`config.mk`:
```
export PLATFORM = ihp-sg13g2
export DESIGN_NAME = framebuffer_write_arbiter
export DESIGN_NICKNAME = d
export VERILOG_FILES = /design/src/rtl/framebuffer_write_arbiter.sv
export SDC_FILE = /design/constraint.sdc
export NUM_CORES = 1
export LEC_CHECK = 0
export ABC_AREA = 0
export ABC_CLOCK_PERIOD_IN_PS = 850
export BUFFER_PORTS_ARGS = -buffer_cell sg13g2_buf_4
export CORE_MARGIN = 25
export CORE_UTILIZATION = 49
export CTS_BUF_LIST = sg13g2_buf_4 sg13g2_buf_8
export CTS_CLUSTER_DIAMETER = 80
export CTS_CLUSTER_SIZE = 4
export DETAILED_ROUTE_END_ITERATION = 10
export HOLD_SLACK_MARGIN = 0.03
export PLACE_DENSITY_LB_ADDON = 0.08
export REMOVE_ABC_BUFFERS = 1
export SYNTH_ARGS = -nofsm -noshare
export SYNTH_HDL_FRONTEND = slang
export SYNTH_SLANG_ARGS = --single-unit
```
`constraint.sdc`:
```
create_clock -name clk -period 0.85 [get_ports clk]
set_input_delay 0.1275 -clock clk [delete_from_list [all_inputs] [get_ports clk]]
set_output_delay 0.1275 -clock clk [all_outputs]
set_load 0.02 [all_outputs]
```
`src/rtl/framebuffer_write_arbiter.sv`:
```
// Round-robin arbiter granting one requester at a time exclusive write access to the framebuffer RAM.
// Optional ownership watchdog is enabled by defining FB_ARB_TIMEOUT_EN.

package params_pkg;
  localparam int BYTES_PER_PIXEL = 3;
  localparam int PIXEL_HEIGHT    = 32;
  localparam int PIXEL_WIDTH     = 64;
endpackage

package calc_pkg;
  function automatic int clog2_min1(input int value);
    return (value <= 2) ? 1 : $clog2(value);
  endfunction

  function automatic int num_row_address_bits(input int pixel_height);
    return clog2_min1(pixel_height);
  endfunction

  function automatic int num_column_address_bits(input int pixel_width);
    return clog2_min1(pixel_width);
  endfunction

  function automatic int num_pixelcolorselect_bits(input int bytes_per_pixel);
    return clog2_min1(bytes_per_pixel);
  endfunction
endpackage

module framebuffer_write_arbiter #(
  parameter int BYTES_PER_PIXEL = params_pkg::BYTES_PER_PIXEL,
  parameter int PIXEL_HEIGHT    = params_pkg::PIXEL_HEIGHT,
  parameter int PIXEL_WIDTH     = params_pkg::PIXEL_WIDTH,
  parameter int NUM_REQ         = 2,
  parameter int TIMEOUT_CYCLES  = 1024,
  localparam int RB = calc_pkg::num_row_address_bits(PIXEL_HEIGHT),
  localparam int CB = calc_pkg::num_column_address_bits(PIXEL_WIDTH),
  localparam int PB = calc_pkg::num_pixelcolorselect_bits(BYTES_PER_PIXEL)
) (
  input  logic                  clk,
  input  logic                  reset_n,
  input  logic [NUM_REQ-1:0]    req_access_start,
  input  logic [NUM_REQ-1:0]    req_done,
  input  logic [NUM_REQ-1:0]    req_write_enable,
  input  logic [NUM_REQ*RB-1:0] req_row,
  input  logic [NUM_REQ*CB-1:0] req_column,
  input  logic [NUM_REQ*PB-1:0] req_pixel,
  input  logic [NUM_REQ*8-1:0]  req_data,
  output logic [NUM_REQ-1:0]    grant,
  output logic [RB-1:0]         ram_row,
  output logic [CB-1:0]         ram_column,
  output logic [PB-1:0]         ram_pixel,
  output logic [7:0]            ram_data,
  output logic                  ram_write_enable,
  output logic                  dropped_write,
  output logic                  timeout_err
);

  localparam int OW = $clog2(NUM_REQ);

  if (NUM_REQ < 2 || NUM_REQ > 4 || TIMEOUT_CYCLES < 1) begin : g_param_check
    $error("framebuffer_write_arbiter: NUM_REQ must be 2..4 and TIMEOUT_CYCLES >= 1");
  end

  typedef enum logic {
    IDLE,
    OWNED
  } state_t;

  state_t               state_reg, state_next;
  logic [OW-1:0]        owner_reg, owner_next;
  logic [OW-1:0]        rr_ptr_reg, rr_ptr_next;
  logic [NUM_REQ-1:0]   pending_reg, pending_next;
  logic                 dropped_reg, dropped_next;
  logic [RB-1:0]        row_hold_reg;
  logic [CB-1:0]        column_hold_reg;
  logic [PB-1:0]        pixel_hold_reg;
  logic [7:0]           data_hold_reg;

  logic                 sel_found;
  logic [OW-1:0]        sel_idx;
  logic [OW-1:0]        owner_succ;
  logic                 owner_done;
  logic                 owned;

  logic [RB-1:0]        row_a    [NUM_REQ];
  logic [CB-1:0]        column_a [NUM_REQ];
  logic [PB-1:0]        pixel_a  [NUM_REQ];
  logic [7:0]           data_a   [NUM_REQ];

  for (genvar gi = 0; gi < NUM_REQ; gi++) begin : g_fields
    assign row_a[gi]    = req_row[gi*RB +: RB];
    assign column_a[gi] = req_column[gi*CB +: CB];
    assign pixel_a[gi]  = req_pixel[gi*PB +: PB];
    assign data_a[gi]   = req_data[gi*8 +: 8];
  end

  assign owned      = (state_reg == OWNED);
  assign owner_done = req_done[owner_reg];
  assign owner_succ = (owner_reg == OW'(NUM_REQ - 1)) ? '0 : owner_reg + 1'b1;

  // First pending requester at or after the round-robin pointer, wrapping.
  always_comb begin : p_select
    int            cand;
    logic [OW-1:0] cand_idx;
    sel_found = 1'b0;
    sel_idx   = '0;
    cand      = 0;
    cand_idx  = '0;
    for (int k = 0; k < NUM_REQ; k++) begin
      cand     = (int'(rr_ptr_reg) + k) % NUM_REQ;
      cand_idx = OW'(cand);
      if (!sel_found && pending_reg[cand_idx]) begin
        sel_found = 1'b1;
        sel_idx   = cand_idx;
      end
    end
  end

`ifdef FB_ARB_TIMEOUT_EN
  localparam int CW = $clog2(TIMEOUT_CYCLES + 1);
  logic [CW-1:0] count_reg, count_next;
  logic          timeout_reg, timeout_next;
`endif

  always_comb begin
    state_next   = state_reg;
    owner_next   = owner_reg;
    rr_ptr_next  = rr_ptr_reg;
    pending_next = pending_reg | req_access_start;
`ifdef FB_ARB_TIMEOUT_EN
    count_next   = count_reg;
    timeout_next = timeout_reg;
`endif
    case (state_reg)
      IDLE: begin
        if (sel_found) begin
          state_next            = OWNED;
          owner_next            = sel_idx;
          pending_next[sel_idx] = 1'b0;
`ifdef FB_ARB_TIMEOUT_EN
          count_next            = '0;
`endif
        end
      end
      OWNED: begin
        if (owner_done) begin
          // A start coinciding with done re-queues the owner.
          state_next  = IDLE;
          rr_ptr_next = owner_succ;
        end
`ifdef FB_ARB_TIMEOUT_EN
        else if (count_reg == CW'(TIMEOUT_CYCLES - 1)) begin
          state_next              = IDLE;
          rr_ptr_next             = owner_succ;
          timeout_next            = 1'b1;
          pending_next[owner_reg] = pending_reg[owner_reg];
        end
`endif
        else begin
          pending_next[owner_reg] = pending_reg[owner_reg];
        end
`ifdef FB_ARB_TIMEOUT_EN
        count_next = count_reg + 1'b1;
`endif
      end
      default: state_next = IDLE;
    endcase
  end

  assign dropped_next = dropped_reg | (|(req_write_enable & ~grant));

  always_ff @(posedge clk or negedge reset_n) begin
    if (!reset_n) begin
      state_reg       <= IDLE;
      owner_reg       <= '0;
      rr_ptr_reg      <= '0;
      pending_reg     <= '0;
      dropped_reg     <= 1'b0;
      row_hold_reg    <= '0;
      column_hold_reg <= '0;
      pixel_hold_reg  <= '0;
      data_hold_reg   <= '0;
    end else begin
      state_reg   <= state_next;
      owner_reg   <= owner_next;
      rr_ptr_reg  <= rr_ptr_next;
      pending_reg <= pending_next;
      dropped_reg <= dropped_next;
      if (owned) begin
        row_hold_reg    <= row_a[owner_reg];
        column_hold_reg <= column_a[owner_reg];
        pixel_hold_reg  <= pixel_a[owner_reg];
        data_hold_reg   <= data_a[owner_reg];
      end
    end
  end

`ifdef FB_ARB_TIMEOUT_EN
  always_ff @(posedge clk or negedge reset_n) begin
    if (!reset_n) begin
      count_reg   <= '0;
      timeout_reg <= 1'b0;
    end else begin
      count_reg   <= count_next;
      timeout_reg <= timeout_next;
    end
  end
  assign timeout_err = timeout_reg;
`else
  assign timeout_err = 1'b0;
`endif

  assign grant            = owned ? (NUM_REQ'(1) << owner_reg) : '0;
  assign ram_write_enable = owned & req_write_enable[owner_reg];
  assign dropped_write    = dropped_reg;

  // IDLE presents the values captured during the last owned cycle.
  always_comb begin
    if (owned) begin
      ram_row    = row_a[owner_reg];
      ram_column = column_a[owner_reg];
      ram_pixel  = pixel_a[owner_reg];
      ram_data   = data_a[owner_reg];
    end else begin
      ram_row    = row_hold_reg;
      ram_column = column_hold_reg;
      ram_pixel  = pixel_hold_reg;
      ram_data   = data_hold_reg;
    end
  end

endmodule

```
`ihp-sg13g2_excerpts/config.mk`:
```
# From ihp-sg13g2/config.mk (excerpt)
# A value set with ?= is a default, which the design's own settings replace.
export DONT_USE_CELLS += \
sg13g2_lgcp_1 \
sg13g2_sighold \
sg13g2_slgcp_1 \
sg13g2_dfrbp_2
export IO_PLACER_V ?= Metal2
export IO_PLACER_H ?= Metal3
export MIN_ROUTING_LAYER    ?= Metal2
export MAX_ROUTING_LAYER    ?= Metal5
```
`ihp-sg13g2_excerpts/tech.lef`:
```
# From ihp-sg13g2/lef/sg13g2_tech.lef (excerpt)
LAYER Metal2
  TYPE ROUTING ;
  DIRECTION VERTICAL ;
  PITCH 0.48 ;
  WIDTH 0.20 ;
END Metal2
LAYER Metal3
  TYPE ROUTING ;
  DIRECTION HORIZONTAL ;
  PITCH 0.42 ;
  WIDTH 0.20 ;
END Metal3
LAYER Metal4
  TYPE ROUTING ;
  DIRECTION VERTICAL ;
  PITCH 0.48 ;
  WIDTH 0.20 ;
END Metal4
LAYER Metal5
  TYPE ROUTING ;
  DIRECTION HORIZONTAL ;
  PITCH 0.42 ;
  WIDTH 0.20 ;
END Metal5
# From ihp-sg13g2/lef/sg13g2_stdcell.lef (excerpt)
SITE CoreSite
  CLASS CORE ;
  SIZE 0.48 BY 3.78 ;
END CoreSite
```
`ihp-sg13g2_excerpts/setRC.tcl`:
```
# From ihp-sg13g2/setRC.tcl (excerpt)
# Resistance in kohm and capacitance in pF, per um of wire. Final timing uses extracted values instead.
set_layer_rc -layer Metal2 -resistance 2.53519E-03 -capacitance 1.69121E-04
set_layer_rc -layer Metal3 -resistance 1.54329E-03 -capacitance 1.82832E-04
set_layer_rc -layer Metal4 -resistance 6.31424E-04 -capacitance 1.66454E-04
set_layer_rc -layer Metal5 -resistance 6.84051E-04 -capacitance 8.57431E-05
set_wire_rc -signal -resistance 2.07259E-03 -capacitance 1.73072E-04
set_wire_rc -clock -resistance 2.48603E-03 -capacitance 1.44812E-04
```
`ihp-sg13g2_excerpts/cells.lib`:
```
/* Parts of the Liberty data used for synthesis and timing (excerpt, values as in the source).
   Cells: for some kinds of gate, the type with the most instances after synthesis of the first run.
   It also covers part of the worst setup path after synthesis of the first run. Delay tables are
   given for some arcs of that path. Other cells, attributes and tables are omitted. */
/* ihp-sg13g2/lib/sg13g2_stdcell_typ_1p20V_25C.lib */
library (sg13g2_stdcell_typ_1p20V_25C) {
  delay_model : table_lookup;
  capacitive_load_unit (1,pf);
  leakage_power_unit : "1pW";
  time_unit : "1ns";
  voltage_unit : "1V";
  nom_temperature : 25;
  nom_voltage : 1.2;
  operating_conditions (sg13g2_stdcell_typ_1p20V_25C) {
    process : 1;
    temperature : 25;
    voltage : 1.2;
  }
  lu_table_template (TIMING_DELAY_7x7ds1) {
    variable_1 : input_net_transition;
    variable_2 : total_output_net_capacitance;
  }
  cell (sg13g2_a21oi_1) {
    area : 9.072;
    cell_leakage_power : 114.477;
    pin (Y) {
      direction : "output";
      function : "!((A1*A2)+B1)";
      max_capacitance : 0.3;
      timing () {
        related_pin : "A1";
        timing_sense : negative_unate;
        timing_type : combinational;
        cell_fall (TIMING_DELAY_7x7ds1) {
          index_1 ("0.0186, 0.0966, 0.174, 0.3294, 0.6408, 1.263, 2.5074");
          index_2 ("0.001, 0.0234, 0.039, 0.0648, 0.108, 0.18, 0.3");
          values ( \
            "0.0394872, 0.134277, 0.198303, 0.303911, 0.480465, 0.77393, 1.26324", \
            "0.0686326, 0.176287, 0.240891, 0.346468, 0.522885, 0.816986, 1.30587", \
            "0.0868663, 0.213236, 0.281434, 0.38842, 0.564757, 0.85844, 1.34795", \
            "0.112125, 0.271752, 0.351187, 0.467424, 0.647851, 0.941855, 1.43065", \
            "0.147382, 0.359059, 0.459309, 0.598676, 0.801644, 1.10879, 1.59943", \
            "0.194549, 0.483526, 0.615471, 0.796653, 1.04631, 1.40214, 1.92879", \
            "0.256659, 0.649864, 0.832757, 1.07519, 1.40579, 1.85542, 2.48437" \
          );
        }
      }
    }
    pin (A1) {
      direction : "input";
      capacitance : 0.00301392;
      rise_capacitance : 0.00298592;
      fall_capacitance : 0.00304192;
    }
    pin (A2) {
      direction : "input";
      capacitance : 0.00304949;
      rise_capacitance : 0.00309582;
      fall_capacitance : 0.00300316;
    }
    pin (B1) {
      direction : "input";
      capacitance : 0.00287829;
      rise_capacitance : 0.0029488;
      fall_capacitance : 0.00280779;
    }
  }
  cell (sg13g2_buf_2) {
    area : 9.072;
    pin (X) {
      direction : "output";
      function : "A";
      max_capacitance : 0.6;
      timing () {
        related_pin : "A";
        timing_sense : positive_unate;
        timing_type : combinational;
        cell_rise (TIMING_DELAY_7x7ds1) {
          index_1 ("0.0186, 0.0966, 0.174, 0.3294, 0.6408, 1.263, 2.5074");
          index_2 ("0.001, 0.0468, 0.078, 0.1296, 0.216, 0.36, 0.6");
          values ( \
            "0.0560683, 0.126202, 0.169967, 0.241918, 0.362315, 0.562233, 0.895548", \
            "0.0935084, 0.164723, 0.20844, 0.280341, 0.400506, 0.601202, 0.934418", \
            "0.117733, 0.190429, 0.234213, 0.306203, 0.42641, 0.626761, 0.960431", \
            "0.152792, 0.229717, 0.272788, 0.344359, 0.46425, 0.664215, 0.997503", \
            "0.200937, 0.287749, 0.330368, 0.401223, 0.520785, 0.719891, 1.05289", \
            "0.26609, 0.368462, 0.411913, 0.48229, 0.601108, 0.800279, 1.13212", \
            "0.354724, 0.48041, 0.528316, 0.600564, 0.719995, 0.917843, 1.24889" \
          );
        }
      }
    }
    pin (A) {
      direction : "input";
      capacitance : 0.00261926;
      rise_capacitance : 0.002663;
      fall_capacitance : 0.00257552;
    }
  }
  cell (sg13g2_buf_8) {
    area : 23.5872;
    cell_leakage_power : 692.69;
    pin (X) {
      direction : "output";
      function : "A";
      max_capacitance : 2.4;
    }
    pin (A) {
      direction : "input";
      capacitance : 0.00856578;
      rise_capacitance : 0.00870885;
      fall_capacitance : 0.00842272;
    }
  }
  cell (sg13g2_dfrbpq_1) {
    area : 48.9888;
    cell_leakage_power : 510.516;
    pin (Q) {
      direction : "output";
      function : "IQ";
      max_capacitance : 0.3;
      timing () {
        related_pin : "CLK";
        timing_sense : non_unate;
        timing_type : rising_edge;
        cell_rise (TIMING_DELAY_7x7ds1) {
          index_1 ("0.0186, 0.0966, 0.174, 0.3294, 0.6408, 1.263, 2.5074");
          index_2 ("0.001, 0.0234, 0.039, 0.0648, 0.108, 0.18, 0.3");
          values ( \
            "0.156312, 0.221556, 0.264872, 0.336742, 0.456284, 0.655461, 0.98727", \
            "0.193883, 0.259702, 0.303134, 0.374646, 0.494267, 0.693571, 1.02603", \
            "0.219552, 0.28525, 0.328671, 0.400172, 0.519756, 0.718981, 1.05283", \
            "0.258003, 0.323679, 0.367198, 0.438686, 0.558207, 0.75734, 1.0894", \
            "0.313349, 0.378983, 0.422406, 0.494019, 0.613563, 0.812697, 1.14462", \
            "0.389671, 0.455303, 0.498808, 0.570266, 0.689911, 0.889149, 1.22102", \
            "0.492522, 0.55849, 0.601935, 0.673454, 0.793027, 0.992345, 1.32417" \
          );
        }
      }
    }
    pin (CLK) {
      direction : "input";
      capacitance : 0.00276968;
      rise_capacitance : 0.00296935;
      fall_capacitance : 0.00253673;
    }
    pin (D) {
      direction : "input";
      capacitance : 0.00141962;
      rise_capacitance : 0.00140953;
      fall_capacitance : 0.00142972;
    }
    pin (RESET_B) {
      direction : "input";
      capacitance : 0.00508666;
      rise_capacitance : 0.00509659;
      fall_capacitance : 0.00507838;
    }
    ff (IQ,IQN) {
      clear : "RESET_B'";
      clocked_on : "CLK";
      next_state : "D";
    }
  }
  cell (sg13g2_nand2b_1) {
    area : 9.072;
    cell_leakage_power : 128.618;
    pin (Y) {
      direction : "output";
      function : "!(!A_N*B)";
      max_capacitance : 0.3;
    }
    pin (A_N) {
      direction : "input";
      capacitance : 0.00224218;
      rise_capacitance : 0.0022721;
      fall_capacitance : 0.00221226;
    }
    pin (B) {
      direction : "input";
      capacitance : 0.00302537;
      rise_capacitance : 0.00314371;
      fall_capacitance : 0.00290704;
    }
  }
  cell (sg13g2_nor2b_1) {
    area : 9.072;
    cell_leakage_power : 130.258;
    pin (Y) {
      direction : "output";
      function : "!(A+!B_N)";
      max_capacitance : 0.3;
    }
    pin (A) {
      direction : "input";
      capacitance : 0.00292348;
      rise_capacitance : 0.00299738;
      fall_capacitance : 0.00284958;
    }
    pin (B_N) {
      direction : "input";
      capacitance : 0.00226593;
      rise_capacitance : 0.00229613;
      fall_capacitance : 0.00223574;
    }
  }
}
```
# Cells and area after synthesis of the first run, for the excerpt's cell types
# synth_cells_by_type
cell_type	count	total_area_um2
a21oi_1	48	435.5
dfrbpq_1	27	1322.7
nor2b_1	22	199.6
buf_8	4	94.3
buf_2	4	36.3
nand2b_1	4	36.3
other types (13)	44	462.7
total	153	2587.3

# Cell delays on the worst setup path before layout of the first run
# No wires, ideal clock.
# synth_launch
path_type	reg2reg
launch_clk_at_ns	0.0000
# synth_path_arcs
cell_type	arc	edges	input_transition_ns	fanout	load_pF	arc_delay_ns	t_out_ns
dfrbpq_1	CLK -> Q	rise -> rise	0.0000	1	0.0173	0.1948	0.1948
buf_16	A -> X	rise -> rise	0.0798	6	0.0436	0.0941	0.2889
buf_2	A -> X	rise -> rise	0.0275	10	0.0296	0.1042	0.3931
a21oi_1	A1 -> Y	rise -> fall	0.0708	1	0.0030	0.0682	0.4614
a21oi_1	A2 -> Y	fall -> rise	0.0474	2	0.0214	0.1868	0.6482
# synth_path_end
arrival_ns	0.6482
required_ns	0.6750
path_slack_ns	0.0268

==> metrics, run 1 <==
result of the run=aborted with a tool error; stage reached=global routing (5_1_grt); tool error message=[ERROR DPL-0033] detailed placement checks failed during check placement.; post-synthesis area per instance=16.91 µm²; count of warnings emitted by yosys=1; die width=122.7 µm; GP Congestion=0.5759; kind of the worst endpoint=top-level output; part of the Yosys area used for sequential elements=51.12%; # rows=18; initial antenna violation count=0; hold buffer count at cts=0; mapped cell area=0.002587 mm²; CTS buffer count=5; input/output buffers=74; root buffer cell=sg13g2_buf_4; Area after DPL=0.003781 mm²; DP Wirelength=5.471 mm; largest net degree at the start of global routing=9; Starting Density=52.81%; placed cells=238; cell count after synthesis=153; clock tree sinks=27; number of top-level design ports=76; count of cell types in the netlist=19; register bit count reported by yosys=27; clock tree buffer depth=2; DIE HEIGHT=122.7 µm; number of levels the H-tree was split into=2; Worst Endpoint after GRT Repair=ram_row[1]
[through the flow]
| stage | worst slack (ps) | setup TNS (ps) |
|---|---|---|
| after floorplan | -304.9 | -13130 |
| after global placement | -8.487 | -8.487 |
| after detailed placement | -42.26 | -159.6 |
| after CTS | -190.4 | -4155 |
[synthesized netlist by cell type, drive strengths merged]
master | number | area [µm²]
nand3b | 1 | 12.70
and2 | 2 | 18.14
dfrbpq | 27 | 1323
o21ai | 3 | 27.22
nor2 | 22 | 159.7
nand2b | 4 | 36.29
inv | 3 | 16.33
a21oi | 49 | 450.0
buf | 13 | 257.6
tielo | 1 | 7.258
mux2 | 2 | 36.29
a21o | 2 | 25.40
nor3 | 2 | 18.14
nor2b | 22 | 199.6
[kinds of logic after synthesis]
| kind of cell | after synthesis | synth area share, % |
|---|---|---|
| compound gates | 54 | 19.42 |
| simple gates | 53 | 17.18 |
| flops | 27 | 51.12 |
| buf+inv | 16 | 10.59 |
| mux | 2 | 1.403 |
| other cells | 1 | 0.2805 |
[timing repair]
item / in CTS
setup endpoints to repair: 24
resized for setup: 57
pin swaps: 19
setup buffers: 38
==> run 2: changes to the inputs <==
CORE_AREA = 25 25 116 119   (was default)
CORE_MARGIN = default   (was 25)
CORE_UTILIZATION = default   (was 49)
CTS_BUF_LIST = default   (was sg13g2_buf_4 sg13g2_buf_8)
CTS_CLUSTER_DIAMETER = default   (was 80)
CTS_CLUSTER_SIZE = default   (was 4)
DIE_AREA = 0 0 141 144   (was default)
HOLD_SLACK_MARGIN = default   (was 0.03)
PLACE_DENSITY_LB_ADDON = 0.15   (was 0.08)
==> run 2 against run 1 <==
Effect of this change: the flow now finishes, with violations (negative setup slack); area after synthesis unchanged; synthesized cell count stayed put.
==> metrics, run 2 <==
result of the run=finished, violations left (was aborted with a tool error); failing checks=negative setup slack; Starting Density=31.60% (was 52.81%); number of levels the H-tree was split into=2 (unchanged); # rows=24 (was 18); number of max-cap violations=0; DP Wirelength=5.296 mm (was 5.471 mm); cell count after synthesis=153 (unchanged); Crit path depth=6; all-layer global routing usage=4.439%; capturing instance or port of the critical path=ram_data[7]; total power=7880 µW; clock tree sinks=27 (unchanged); max-slew headroom at the worst pin=90.58%; library cell with the largest summed area after synthesis=sg13g2_dfrbpq_1 (unchanged); post-synthesis area per instance=16.91 µm² (unchanged); FMAX=985.9 MHz; unrepaired setup endpoints after global routing=yes; number of top-level design ports=76 (unchanged); critical path endpoint category=output port; largest net degree at the start of global routing=9; die outline area=0.02030 mm²; Crit path largest cell delay=200 ps; Area growth, synth to finish=73.07%; mapped cell area=0.002587 mm² (unchanged); Critical R2R Capture=column_hold_reg[3]$_DFF_PN0_; worst slack, placed=9.479 ps (was -42.26 ps); wire length of the first global-routing pass=9.777 mm; worst setup path class=reg2out; crit-path max FO=7; input/output buffers=74 (unchanged); register bit count reported by yosys=27 (unchanged); Critical Path Start=owner_reg$_DFFE_PN0P_; post-route setup slack=-164.3 ps; vias=1361; final routed wire length divided by cell count=25.00 µm; ranking of synthesized cells by area=sg13g2_dfrbpq_1 (51%), sg13g2_a21oi_1 (17%), sg13g2_nor2b_1 (7.7%), sg13g2_nor2_1 (6.2%), sg13g2_buf_8 (3.6%) (unchanged); Arrival @ worst endpoint=890 ps; core area=0.008187 mm²; Final nets=325; Antenna Nets Post-Route=0; vias in the first global route=1477; share of final-layout standard cells stronger than drive strength 1=53.28%; GP Congestion=0.5530 (was 0.5759); hold buffer count at cts=0 (unchanged); worst hold path depth=3; final hold viol count=0; chain of cells forming the critical path=buf_8 -> buf_8 -> nor2b_2 -> a21oi_1 -> a21oi_1 -> buf_4; final wirelength=6.851 mm; number of design rule violations left after detail routing=0; final count of pins violating max slew=0; period utilisation layout=119.3%; initial antenna violation count=0; placed cells=248 (was 238); type of the tightest min-delay check=in2reg; clk slew on worst S/H paths=50 ps; detailed-router iteration count before antenna repair=4; leading cell types in the layout, fill and taps excluded=sg13g2_buf_4 (61), sg13g2_buf_1 (34), sg13g2_a21oi_2 (31), sg13g2_buf_8 (31), sg13g2_dfrbpq_1 (25); root buffer cell=sg13g2_buf_4 (unchanged); critical path's top delay family=buffers and inverters; DRC marker count from the first detailed-route iteration=22; Via-to-Cell Ratio=4.967; ranking of synthesized cells by instance count=sg13g2_a21oi_1 (48), sg13g2_dfrbpq_1 (27), sg13g2_nor2_1 (22), sg13g2_nor2b_1 (22) (unchanged); DIE HEIGHT=144 µm (was 122.7 µm); final standard cell count with taps included and fillers excluded=274; Worst Reg2Reg Path Length in Cells=10; register-to-register setup slack=-130 ps; Antenna diodes=0; pins over their fanout limit=0; clock tree buffer depth=2 (unchanged); leak pwr=0.2723 µW; Filler Cells Inserted=486; PD cells=1760 mW/mm²; Least-Margin Pin Slew=236.3 ps; tap cells=0; part of the Yosys area used for sequential elements=51.12% (unchanged); Layout Utilization=54.70%; share of the synthesized area in the top cell type=51.12% (unchanged); startpoint types=flip-flop; count of cell types in the netlist=19 (unchanged); most frequently used cell type in the post-synthesis netlist=sg13g2_a21oi_1 (unchanged); final setup TNS=-3430 ps; clock tree from TritonCTS=done; worst-case vdd ir drop=13.81 mV; setup clock skew after layout=1.667 ps; fin crit period=1014 ps; most common cell after layout, fill and taps aside=sg13g2_buf_4; clock latency of the later-clocked register in the worst-skew pair=200 ps; CP required=720 ps; standard cell with the maximum stage delay on the critical path=sg13g2_dfrbpq_2; count of endpoints failing setup in the final report=28; number of flip-flops under the largest register name=8; primary flip-flop cell chosen by synthesis mapping=sg13g2_dfrbpq_1 (unchanged); Critical path buffers and inverters=3; count of warnings emitted by yosys=1 (unchanged); overflow left after global routing=0; die width=141 µm (was 122.7 µm); CTS buffer count=5 (unchanged); reg-to-reg startpoint=owner_reg$_DFFE_PN0P_
-- run 2: power by group --
group	switching, µW	internal [µW]	total (µW)
Combinational	2020	2680	4700
Clock	270	221	492
Sequential	138	2550	2690
-- run 2: logic make-up (layout without fill, tap and decap cells) --
group / count (synthesis) / after routing / synth area share, %
and+or+nand+nor: 53 / 53 / 17.18
DFF: 27 / 27 / 51.12
AOI/OAI and AO/OA: 54 / 54 / 19.42
muxes: 2 / 2 / 1.403
other: 1 / 1 / 0.2805
buffers and inverters: 16 / 137 / 10.59
-- run 2: metrics by stage --
stage | instance area [µm²] | hold WS (ps)
floorplan | 2330 | 224.5
global placement | 3808 | 291.4
detailed placement | 3808 | 290.0
CTS | 4199 | 104.5
global route | 4478 | 100.3
finish | 4478 | 114.7
-- run 2: final cells by class --
type	count	area (µm²)	area share [%]
tie	1	7.258	0.1621
multi-input combinational	109	1194	26.66
clock inverter	1	5.443	0.1216
clock buffer	5	72.58	1.621
timing repair buffer	128	1854	41.41
sequential	27	1326	29.62
inverter	3	18.14	0.4052
-- run 2: how the worst min path moves through the flow --
stage                                           start                      endpoint  slack (ps)
after floorplan                               reset_n  column_hold_reg[0]$_DFF_PN0_         220
after global placement     data_hold_reg[3]$_DFF_PN0_    data_hold_reg[3]$_DFF_PN0_         290
after detailed placement  pixel_hold_reg[0]$_DFF_PN0_   pixel_hold_reg[0]$_DFF_PN0_         290
after CTS                         req_access_start[0]      pending_reg[0]$_DFF_PN0_         100
after global routing              req_access_start[1]      pending_reg[1]$_DFF_PN0_         100
final                             req_access_start[0]      pending_reg[0]$_DFF_PN0_         110
-- run 2: timing repair --
item / in CTS / in global routing
setup buffers: 13 / 8
endpoints found under the hold margin: 0 / 0
resized for setup: 35 / 40
pin swaps: 15 / 14
endpoints found under the setup margin: 24 / 29
-- run 2: layer usage --
metal | routed length [µm] | GRT usage [%]
Metal5 | 0 | 0
Metal2 | 3428 | 9.559
Metal4 | 34 | 0
Metal3 | 3387 | 8.269
-- run 2: worst register-to-register path: stages (launching register included) --
cell and delay (ps):
sg13g2_dfrbpq_2 200, sg13g2_buf_8 90, sg13g2_buf_8 90, sg13g2_nor2b_2 50, sg13g2_a21oi_2 40, sg13g2_a21oi_2 90, sg13g2_buf_1 80, sg13g2_buf_1 60
sg13g2_buf_1 60, sg13g2_buf_1 60, sg13g2_buf_1 60
No activity file was read; power rests on OpenSTA's default activity.
==> run 3: changes to the inputs <==
PLACE_DENSITY = 0.59   (was default)
PLACE_DENSITY_LB_ADDON = default   (was 0.15)
==> run 3 against run 2 <==
Effect of this change: the run still ends with negative setup slack unresolved; combinational power grew 12%; critical path depth decreased by 1; global-route usage increased by 0.19 points; power increased by 7.4%; flip-flop and latch count did not move; maximum frequency down 0.40%; clock skew grew 2.1 ps; clock power about the same; non-clock buffer count grew 1; final area grew 6.0%; sequential power about the same; register-to-register slack improved by 60 ps; largest cell class unchanged.
==> metrics, run 3 (synthesized netlist as in run 2, its figures left out) <==
Layout Utilization=57.96% (was 54.70%); detailed-router iteration count before antenna repair=4 (unchanged); die outline area=0.02030 mm² (unchanged); vias=1356 (was 1361); post-route setup slack=-168.4 ps (was -164.3 ps); leading cell types in the layout, fill and taps excluded=sg13g2_buf_4 (60), sg13g2_a21oi_2 (35), sg13g2_buf_8 (33) (was sg13g2_buf_4 (61), sg13g2_buf_1 (34), sg13g2_a21oi_2 (31), sg13g2_buf_8 (31), sg13g2_dfrbpq_1 (25)); final count of pins violating max slew=0 (unchanged); number of design rule violations left after detail routing=0 (unchanged); vias in the first global route=1474 (was 1477); number of max-cap violations=0 (unchanged); core area=0.008187 mm² (unchanged); DIE HEIGHT=144 µm (unchanged); # rows=24 (unchanged); DP Wirelength=5.351 mm (was 5.296 mm); final wirelength=7.115 mm (was 6.851 mm); crit-path max FO=8 (was 7); Antenna diodes=0 (unchanged); Final nets=326 (was 325); all-layer global routing usage=4.631% (was 4.439%); Worst Reg2Reg Path Length in Cells=7 (was 10); DRC marker count from the first detailed-route iteration=59 (was 22); clock latency of the later-clocked register in the worst-skew pair=200 ps (about the same); final standard cell count with taps included and fillers excluded=275 (was 274); input/output buffers=74 (unchanged); sum of Metal3 wire segment lengths after detailed routing=3.022 mm (was 3.387 mm); max-slew headroom at the worst pin=93.70% (was 90.58%); Metal2 Wirelength=4.090 mm (was 3.428 mm); worst setup path class=reg2out (unchanged); setup clock skew after layout=3.765 ps (was 1.667 ps); unrepaired setup endpoints after global routing=yes (unchanged); critical path endpoint category=output port (unchanged); largest net degree at the start of global routing=9 (unchanged); Area growth, synth to finish=83.38% (was 73.07%); FMAX=981.9 MHz (was 985.9 MHz); wire length of the first global-routing pass=10.31 mm (was 9.777 mm); Starting Density=31.60% (unchanged); GP Congestion=0.5169 (was 0.5530); Critical Path Start=owner_reg$_DFFE_PN0P_ (unchanged); die width=141 µm (unchanged); result of the run=finished, violations left (unchanged); Antenna Nets Post-Route=0 (unchanged); number of levels the H-tree was split into=2 (unchanged); startpoint types=flip-flop (unchanged); clock tree from TritonCTS=done (unchanged); most common cell after layout, fill and taps aside=sg13g2_buf_4 (unchanged); Via-to-Cell Ratio=4.931 (was 4.967); Critical R2R Capture=pending_reg[0]$_DFF_PN0_ (was column_hold_reg[3]$_DFF_PN0_); root buffer cell=sg13g2_buf_4 (unchanged); final non-filler cell area=0.004745 mm² (was 0.004478 mm²); Area after DPL=0.003769 mm² (was 0.003808 mm²); worst hold path depth=3 (unchanged); clk slew on worst S/H paths=50 ps (about the same); final hold viol count=0 (unchanged); clock tree sinks=27 (unchanged); tap cells=0 (unchanged); Arrival @ worst endpoint=890 ps (about the same); number of flip-flops under the largest register name=8 (unchanged); Least-Margin Pin Slew=158.0 ps (was 236.3 ps); register-to-register setup slack=-70 ps (was -130 ps); number of top-level design ports=76 (unchanged); failing checks=negative setup slack (unchanged); CTS buffer count=5 (unchanged); count of endpoints failing setup in the final report=26 (was 28); share of final-layout standard cells stronger than drive strength 1=59.64% (was 53.28%); Metal4 WL=2 µm (was 34 µm); worst slack, placed=-128.8 ps (was 9.479 ps); final routed wire length divided by cell count=25.87 µm (was 25.00 µm); placed cells=240 (was 248); clock tree buffer depth=2 (unchanged); reg-to-reg startpoint=owned$_DFF_PN0_ (was owner_reg$_DFFE_PN0P_); pins over their fanout limit=0 (unchanged); leak pwr=0.2684 µW (was 0.2723 µW); overflow left after global routing=0 (unchanged); capturing instance or port of the critical path=ram_write_enable (was ram_data[7]); initial antenna violation count=0 (unchanged); CP required=720 ps (about the same); period utilisation layout=119.8% (was 119.3%); PD cells=1783 mW/mm² (was 1760 mW/mm²); type of the tightest min-delay check=in2reg (unchanged); top layer in use=Metal4 (unchanged); fin crit period=1018 ps (was 1014 ps); hold buffer count at cts=0 (unchanged); worst-case vdd ir drop=11.86 mV (was 13.81 mV)
-- run 3: changes by cell type in the layout (fill, tap and decap cells not counted), moves of 2 or more --
cell,change
sg13g2_a21oi_2,+4
sg13g2_buf_8,+2
sg13g2_nor2b_1,-2
sg13g2_a21oi_1,-4
sg13g2_nor2_2,+2
sg13g2_buf_2,+4
sg13g2_buf_1,-9
sg13g2_nor2_1,-2
sg13g2_buf_16,+5
sg13g2_nor2b_2,+2
-- run 3: report_power, final --
part	total [µW]	switching, µW	internal, µW
Clock	494	272	221
Combinational	5260	2140	3120
Sequential	2710	155	2550
Total	8460	2560	5900
-- run 3: layout make-up --
cell class / count / area (µm²)
fillers: 443 / 3442
repair buffers: 129 / 2085
flip-flops and latches: 27 / 1326
multi-input cells: 109 / 1230
clock buffers: 5 / 72.58
inverters: 3 / 18.14
tie cells: 1 / 7.258
clock inverters: 1 / 5.443
-- run 3: what timing repair did --
action | 4_1_cts | 5_1_grt
gates resized for setup | 65 | 38
setup buffers | 23 | 14
pin swaps | 21 | 17
gates cloned | 0 | 0
setup endpoints to repair | 31 | 33
-- run 3: worst min-delay path by stage --
stage | from | end | slack [ps]
after floorplan | reset_n | column_hold_reg[0]$_DFF_PN0_ | 220
after global placement | column_hold_reg[1]$_DFF_PN0_ | column_hold_reg[1]$_DFF_PN0_ | 290
after detailed placement | column_hold_reg[1]$_DFF_PN0_ | column_hold_reg[1]$_DFF_PN0_ | 290
after CTS | req_access_start[0] | pending_reg[0]$_DFF_PN0_ | 110
after global routing | req_access_start[1] | pending_reg[1]$_DFF_PN0_ | 110
final | req_access_start[1] | pending_reg[1]$_DFF_PN0_ | 120
-- run 3: metrics by stage --
| stage | total power [µW] | setup TNS, ps | hold slack (ps) |
|---|---|---|---|
| final | 8462 | -3401 | 116.7 |
| after global routing | 8934 | -5183 | 115.0 |
| after CTS | 8046 | -3711 | 109.1 |
| after detailed placement | 6011 | -725.5 | 291.9 |
| after global placement | 5985 | 0 | 288.6 |
| after floorplan | 4053 | -13130 | 224.5 |
-- run 3: per-layer routing --
layer	global-route usage [%]	vias to the layer above
Metal1	-	774
Metal2	11.58	580
Metal3	7.358	2
Metal4	0	0
Metal5	0	-
-- run 3: critical path, stage by stage, from the launching register on --
cell and delay [ps]:
sg13g2_dfrbpq_2 210, sg13g2_buf_8 90, sg13g2_buf_16 80, sg13g2_mux2_1 150, sg13g2_and2_1 90, sg13g2_buf_8 80
